<file path="src/rtl/univ_shreg_n.sv">
// univ_shreg_n - parametrised universal shift register with optional burst sequencer.
//
// Successor of the 4-bit 74HC194-style register: any WIDTH, plus rotate,
// arithmetic-shift-right and clear modes. With the burst sequencer built in,
// a single START pulse in a shift/rotate mode runs exactly WIDTH shifts.
//
// Configuration macro: UNIV_SHREG_BURST_EN
//   defined     : burst FSM, shift counter, BUSY and DONE are present.
//   not defined : register follows S every cycle, START is ignored,
//                 BUSY and DONE are tied low. Ports are identical in both builds.
//
// Ports:
//   CP     in   clock, rising edge
//   MR     in   synchronous active-low reset
//   S      in   [2:0] mode select
//                 000 hold, 001 shift right, 010 shift left, 011 load,
//                 100 rotate right, 101 rotate left, 110 arith shift right, 111 clear
//   DSR    in   serial input entering Q[0] on shift right
//   DSL    in   serial input entering Q[WIDTH-1] on shift left
//   D      in   [0:WIDTH-1] parallel load data
//   START  in   burst request, sampled only while idle
//   Q      out  [0:WIDTH-1] register contents
//   QSR    out  Q[WIDTH-1] (combinational)
//   QSL    out  Q[0] (combinational)
//   BUSY   out  burst in progress
//   DONE   out  one-cycle pulse after the final burst shift

module univ_shreg_n #(
    parameter int WIDTH = 4
) (
    input  logic             CP,
    input  logic             MR,
    input  logic [2:0]       S,
    input  logic             DSR,
    input  logic             DSL,
    input  logic [0:WIDTH-1] D,
    input  logic             START,
    output logic [0:WIDTH-1] Q,
    output logic             QSR,
    output logic             QSL,
    output logic             BUSY,
    output logic             DONE
);

    localparam logic [2:0] MODE_HOLD = 3'b000;
    localparam logic [2:0] MODE_SHR  = 3'b001;
    localparam logic [2:0] MODE_SHL  = 3'b010;
    localparam logic [2:0] MODE_LOAD = 3'b011;
    localparam logic [2:0] MODE_ROR  = 3'b100;
    localparam logic [2:0] MODE_ROL  = 3'b101;
    localparam logic [2:0] MODE_ASR  = 3'b110;
    localparam logic [2:0] MODE_CLR  = 3'b111;

    // Next register value for one edge in the given mode.
    // Q is declared [0:WIDTH-1], so index 0 is the MSB of the vector:
    // '>>' moves Q[i-1] into Q[i] (shift right), '<<' moves Q[i+1] into Q[i].
    // Working on whole-vector shifts keeps WIDTH=1 legal with no special case.
    function automatic logic [0:WIDTH-1] next_value(
        input logic [2:0]       mode,
        input logic [0:WIDTH-1] cur,
        input logic             dsr,
        input logic             dsl,
        input logic [0:WIDTH-1] d
    );
        logic [0:WIDTH-1] nxt;
        nxt = cur;
        case (mode)
            MODE_HOLD: nxt = cur;
            MODE_SHR: begin
                nxt    = cur >> 1;
                nxt[0] = dsr;
            end
            MODE_SHL: begin
                nxt          = cur << 1;
                nxt[WIDTH-1] = dsl;
            end
            MODE_LOAD: nxt = d;
            MODE_ROR: begin
                nxt    = cur >> 1;
                nxt[0] = cur[WIDTH-1];
            end
            MODE_ROL: begin
                nxt          = cur << 1;
                nxt[WIDTH-1] = cur[0];
            end
            MODE_ASR: begin
                nxt    = cur >> 1;
                nxt[0] = cur[0];
            end
            MODE_CLR: nxt = '0;
            default:  nxt = cur;
        endcase
        return nxt;
    endfunction

    assign QSR = Q[WIDTH-1];
    assign QSL = Q[0];

`ifdef UNIV_SHREG_BURST_EN

    // Counter holds the shifts still to run after the current one, so it
    // needs to reach WIDTH-1; keep at least one bit for WIDTH=1.
    localparam int CW = (WIDTH > 1) ? $clog2(WIDTH) : 1;

    typedef enum logic {
        IDLE = 1'b0,
        RUN  = 1'b1
    } state_t;

    state_t         state;
    logic [CW-1:0]  count;
    logic [2:0]     burst_mode;

    // Only the pure shift/rotate modes may be bursted.
    function automatic logic is_burst_mode(input logic [2:0] mode);
        return (mode == MODE_SHR) || (mode == MODE_SHL) || (mode == MODE_ROR) ||
               (mode == MODE_ROL) || (mode == MODE_ASR);
    endfunction

    // The START edge performs shift 1 itself; RUN covers shifts 2..WIDTH.
    // DONE is a registered pulse and drops on every edge that does not end
    // a burst.
    always_ff @(posedge CP) begin
        if (!MR) begin
            Q          <= '0;
            state      <= IDLE;
            count      <= '0;
            burst_mode <= MODE_HOLD;
            BUSY       <= 1'b0;
            DONE       <= 1'b0;
        end else if (state == RUN) begin
            Q <= next_value(burst_mode, Q, DSR, DSL, D);
            if (count == CW'(1)) begin
                state <= IDLE;
                count <= '0;
                BUSY  <= 1'b0;
                DONE  <= 1'b1;
            end else begin
                count <= count - CW'(1);
                DONE  <= 1'b0;
            end
        end else begin
            Q    <= next_value(S, Q, DSR, DSL, D);
            DONE <= 1'b0;
            if (START && is_burst_mode(S)) begin
                burst_mode <= S;
                count      <= CW'(WIDTH - 1);
                if (WIDTH > 1) begin
                    state <= RUN;
                    BUSY  <= 1'b1;
                end else begin
                    DONE <= 1'b1;
                end
            end
        end
    end

`else

    logic unused_start;
    assign unused_start = START;

    assign BUSY = 1'b0;
    assign DONE = 1'b0;

    always_ff @(posedge CP) begin
        if (!MR) begin
            Q <= '0;
        end else begin
            Q <= next_value(S, Q, DSR, DSL, D);
        end
    end

`endif

endmodule

</file>
<file path="config.mk">
export PLATFORM = ihp-sg13g2
export DESIGN_NAME = univ_shreg_n
export DESIGN_NICKNAME = d
export VERILOG_FILES = /design/src/rtl/univ_shreg_n.sv
export SDC_FILE = /design/constraint.sdc
export NUM_CORES = 1
export LEC_CHECK = 0
export ABC_AREA = 0
export BUFFER_PORTS_ARGS = -buffer_cell sg13g2_buf_2
export CAP_MARGIN = 15
export CORE_AREA = 20 20 83 86
export CTS_CLUSTER_SIZE = 8
export DETAILED_ROUTE_END_ITERATION = 6
export DIE_AREA = 0 0 103 106
export GPL_ROUTABILITY_DRIVEN = 0
export PLACE_DENSITY = 0.48
export SLEW_MARGIN = 20
export SYNTH_ARGS = -nofsm -noshare
export SYNTH_HDL_FRONTEND = slang
export SYNTH_SLANG_ARGS = --single-unit
</file>
<file path="constraint.sdc">
create_clock -name CP -period 0.8 [get_ports CP]
set_input_delay 0.12 -clock CP [delete_from_list [all_inputs] [get_ports CP]]
set_output_delay 0.12 -clock CP [all_outputs]
set_load 0.03 [all_outputs]
</file>
==> results of run 1 <==
-- cells by family after synthesis --
| group | after synthesis |
|---|---|
| buffers and inverters | 10 |
| and+or+nand+nor | 24 |
| DFF | 4 |
| other | 2 |
| muxes | 1 |
| AOI/OAI and AO/OA | 12 |
-- power groups by stage --
stage	combinational (uW)	clock (uW)	sequential [uW]
CTS	139	124	302
finish	137	121	301
floorplan	86.3	0	315
global placement	138	0	304
detailed placement	139	0	304
global route	154	134	303
-- routing by layer --
| metal | vias up | part of all wire (%) | wire length, um |
|---|---|---|---|
| Metal5 | - | 0 | 0 |
| Metal4 | 0 | 0.88 | 14 |
| Metal3 | 4 | 47 | 743 |
| Metal2 | 151 | 52 | 828 |
| Metal1 | 218 | - | - |
-- metrics by stage --
stage | total power, uW | hold WS, ps
2_1_floorplan | 401.7 | 205.5
3_3_place_gp | 442.2 | 306.5
3_5_place_dp | 442.8 | 305.4
4_1_cts | 565.3 | 158.9
5_1_grt | 591.0 | 161.0
6_report | 559.2 | 165.9
-- worst min path at each step --
stage               start                 to  slack, ps  cells past startpoint
floorplan              MR  Q[0]$_SDFFE_PN0P_        210                      2
finish                 MR  Q[0]$_SDFFE_PN0P_        170                      3
global placement       MR  Q[0]$_SDFFE_PN0P_        310                      3
global route           MR  Q[0]$_SDFFE_PN0P_        160                      3
detailed placement     MR  Q[0]$_SDFFE_PN0P_        310                      3
CTS                    MR  Q[0]$_SDFFE_PN0P_        160                      3
-- tightest hold or removal path: stages --
cell	delay, ps
sg13g2_buf_2	80
sg13g2_nand2b_1	40
sg13g2_a21oi_1	30
-- cells in the final DEF, fill, tap and decap left out, drive strengths merged --
cell type and n:
a21o 2, a21oi 5, a22oi 2, buf 24
dfrbpq 4, inv 3, mux2 1, nand2 4
nand2b 4, nand3b 1, nor2 4, nor2b 5
nor4 6, o21ai 3, tiehi 4, tielo 2
-- layout make-up --
class / count / area share (%)
inverters: 3 / 1.948
repair buffers: 21 / 22.08
clock buffers: 3 / 3.247
flip-flops and latches: 4 / 23.38
tie cells: 6 / 5.195
multi-input cells: 37 / 44.16
==> results.tsv, run 1 <==
metric	value	unit
die_area	0.01092	sq mm
fmax	1536	MHz
cts.path.max_buffers	2	
power.internal	423.1	uW
worst-path-max-fanout	8	
post_cts_resized	0	
slowest_stage	sg13g2_nor2b_1	
grt_antenna_before_repair	0	
timing.critical_path.arrival	670	ps
die_width	103	um
synth_top_area_share	28.73	%
p_seq_share	53.9	%
clockPowerShare	21.6	%
final.setup.tns	0	ps
hold_class	in2reg	
synth_cells	53	
regToRegSetupSlack	170	ps
synth_simple_gate_area_share	33.25	%
clock_sink_count	4	
timing.slew.headroom	94.26	%
post_synth_mux_area_share	2.660	%
synthesis.yosys.warnings	1	
drt-pass1-iter-count	4	
total_placed_instance_area	811.0	sq um
worst_setup_path_startpoint	S[2]	
criticalPathCategory	in2reg	
placeableCoreArea	0.003774	sq mm
cts_max_level	1	
synth_xor_area_share	0	%
least_margin_pin_slew	143.9	ps
post_synth_num_cell_types	21	
fp.dieH	106	um
worst_ir_drop_vdd	1.342	mV
area_delta_synth_final	22.87	%
worstSetupEndpoint	Q[3]$_SDFFE_PN0N_	
yosys.area.top_type	sg13g2_dfrbpq_1	
busiest_layer	Metal2	
fillerInstances	285	
largest_net_degree_at_the_start_of_global_routing	9	
viasPerCell	5.041	
layout_worst_path_cycle_share	81.35	%
synth_top_cells_by_area	sg13g2_dfrbpq_1 (29%), sg13g2_nor4_1 (9.6%), sg13g2_buf_8 (6.9%)	
worst_r2r_path_depth	3	
cell_area_after_synthesis	682.2	sq um
detailroute.via_count	373	
clock_latency	130	ps
synth-seq-area-share	28.73	%
p_sw_share	24.31	%
grt_first_pass_wirelength	2599	um
ys_seq_elements	4	
final_design_area_no_fill	838.3	sq um
largest-register	Q	
critical_path.max_stage_delay	160	ps
first_global_vias	417	
drt-initial-drc-count	14	
post-route-drc-count	0	
reg_top3	Q (4)	
number_of_logic_stages_on_the_critical_path_including_buffering	5	
placed_cells	71	
p_leak	0.1842	uW
run_status	complete, no violations	
pwr_density_cell	667.0	mW/mm^2
worst_setup_hold_path_clk_slew	30	ps
multi_input_comb_area	370.1	sq um
port-buffer-count	16	
wl_per_cell	21.43	um
largest_register_ff_count	4	
end_of_the_worst_register_to_register_path	Q[0]$_SDFFE_PN0P_	
use_metal2	5.839	%
tritoncts	built	
detailedPlace.worstSlack	12.93	ps
fanout_violations	0	
numCtsBuffers	3	
routed_wire_length	1586	um
taps	0	
cts_post_setup_buffers_inserted	0	
final_layout_size_suffix_gt1_share	32.43	%
yosys.cell_count.top_type	sg13g2_nor4_1	
timing.critical_path.cells	buf_2 > nor2b_1 > a22oi_1 > mux2_1 > a21oi_2	
final_cells	74	
grt_use_metal3	3.752	%
grt_setup_unrepaired	false	
gr-total-overflow	0	
cap_viol_max_count	0	
antenna_left	0	
finalHoldViolCount	0	
synth_compound_gate_area_share	18.34	%
ioPinCount	20	
synth_ff_type	sg13g2_dfrbpq_1	
hold_buffers_post_cts	0	
grt_usage	2.322	%
critPathLaunchType	input pin	
top_family_by_delay_on_critical_path	simple AND/OR/NAND/NOR gates	
crit_required	820	ps
synth_comb_area_leader	simple AND/OR/NAND/NOR gates	
timing.critical_path.buf_inv	1	
syn_avg_cell_area	12.87	sq um
power.switching	135.9	uW
num_antenna_cells	0	
final_period_minus_worst_setup_slack	650.8	ps
finalCoreUtilization	22.21	%
fin_nets	88	
cts_root_buffer	sg13g2_buf_2	
place.detailed.hpwl	1393	um
initial_utilization	18.08	%
r2r_start	Q[0]$_SDFFE_PN0P_	
num_rows	16	
power.share.combinational	24.5	%
setup-violations-final	0	
clock-skew-final	0.2887	ps
setup_ws	149.2	ps
flip_flop_and_latch_area	196.0	sq um
globalRoutemetal4Util	0	%
end_kind	register	
drv_slew	0	
(Power assumes the default switching activity.)
==> run 2, diff against run 1 <==
--- a/config.mk
+++ b/config.mk
@@ -13,7 +13,7 @@
 export DETAILED_ROUTE_END_ITERATION = 6
 export DIE_AREA = 0 0 103 106
 export GPL_ROUTABILITY_DRIVEN = 0
-export PLACE_DENSITY = 0.48
+export PLACE_DENSITY = 0.47
 export SLEW_MARGIN = 20
 export SYNTH_ARGS = -nofsm -noshare
 export SYNTH_HDL_FRONTEND = slang
==> run 2 against run 1 <==
Count of clock-buffer cells in the layout did not move. Worst hold slack worse by 1.6 ps. Total power about the same. Critical path depth stayed put. Critical endpoint unchanged.
==> results.tsv, run 2 (synthesis results as in run 1) <==
metric	value	unit
run_status	complete, no violations	
final_design_area_no_fill	838.3	sq um
cts_root_buffer	sg13g2_buf_2	
viasPerCell	4.878	
clock-skew-final	0.4475	ps
die_area	0.01092	sq mm
taps	0	
place.detailed.hpwl	1370	um
critPathLaunchType	input pin	
numCtsBuffers	3	
timing.critical_path.arrival	680	ps
clock_sink_count	4	
detailedPlace.worstSlack	-4.609	ps
cts_post_setup_buffers_inserted	0	
hold_buffers_post_cts	0	
first_global_vias	414	
placeableCoreArea	0.003774	sq mm
die_width	103	um
least_margin_pin_slew	143.5	ps
fmax	1501	MHz
timing.slew.headroom	94.28	%
most-common-layout-cells	sg13g2_buf_2 (21), sg13g2_nor4_1 (6)	
initial_utilization	18.08	%
detailroute.via_count	361	
worst_ir_drop_vdd	1.086	mV
criticalPathCategory	in2reg	
cap_viol_max_count	0	
layout_worst_path_cycle_share	83.26	%
num_rows	16	
setup-violations-final	0	
wl_per_cell	21.61	um
largest_net_degree_at_the_start_of_global_routing	9	
worst_setup_hold_path_clk_slew	30	ps
setup_ws	134.0	ps
post-route-drc-count	0	
antenna_left	0	
cts.path.max_buffers	2	
final_layout_size_suffix_gt1_share	32.43	%
final_period_minus_worst_setup_slack	666.0	ps
layout_commonest_cell	sg13g2_buf_2	
fanout_violations	0	
total_placed_instance_area	811.0	sq um
num_antenna_cells	0	
grt_usage	2.283	%
largest_register_ff_count	4	
drv_slew	0	
clock_latency	130	ps
pwr_density_cell	667.6	mW/mm^2
fin_nets	88	
reg_top3	Q (4)	
post_cts_resized	0	
hold_class	in2reg	
largest-register	Q	
port-buffer-count	16	
crit_required	820	ps
worst-path-max-fanout	8	
gr-total-overflow	0	
fp.dieH	106	um
drt-initial-drc-count	44	
drt-pass1-iter-count	2	
tritoncts	built	
p_leak	0.1830	uW
area_delta_synth_final	22.87	%
finalHoldViolCount	0	
grt_setup_unrepaired	false	
ioPinCount	20	
routed_wire_length	1599	um
grt_first_pass_wirelength	2563	um
end_kind	register	
final.setup.tns	0	ps
cts_max_level	1	
grt_antenna_before_repair	0	
[run 2: cell counts in the layout (fill, tap and decap cells not counted)]
Identical to the previous run, type by type.
[run 2: metrics by stage]
step	util, %	hold slack [ps]	instances	power (uW)
after floorplan	-	205.5	57	401.7
after global placement	21.49	307.1	71	442.5
after detailed placement	21.49	303.0	71	443.2
after CTS	22.21	160.0	74	565.5
after global routing	22.21	158.9	74	591.1
final	22.21	164.3	74	559.6
[run 2: where the power goes]
part | internal [uW] | switching (uW) | total (uW)
Sequential | 290 | 11.1 | 302
Combinational | 59.6 | 78.1 | 138
Clock | 73.0 | 47.2 | 120
[run 2: routing by layer]
| layer | up-vias | global-route usage, % | wire [um] |
|---|---|---|---|
| Metal1 | 216 | - | - |
| Metal2 | 145 | 5.609 | 876 |
| Metal3 | 0 | 3.785 | 722 |
| Metal4 | 0 | 0 | 0 |
| Metal5 | - | 0 | 0 |
[run 2: critical path: stages]
cell            delay [ps]
sg13g2_buf_2           100
sg13g2_nor2b_1         170
sg13g2_a22oi_1          90
sg13g2_mux2_1          150
sg13g2_a21oi_2          60
[run 2: path summary, 6_finish.rpt]
check	from	endpoint	slack, ps	cells after the start
min	MR	Q[0]$_SDFFE_PN0P_	160	3
max	S[2]	Q[3]$_SDFFE_PN0N_	130	5
min reg2reg	Q[2]$_SDFFE_PN0N_	Q[1]$_SDFFE_PN0N_	320	2
max reg2reg	Q[3]$_SDFFE_PN0N_	Q[3]$_SDFFE_PN0N_	170	3
[run 2: final cells by class]
class | instances | area, sq um
fillers | 289 | 2936
multi-input cells | 37 | 370.1
flip-flops and latches | 4 | 196.0
repair buffers | 21 | 185.1
tie cells | 6 | 43.55
clock buffers | 3 | 27.22
inverters | 3 | 16.33
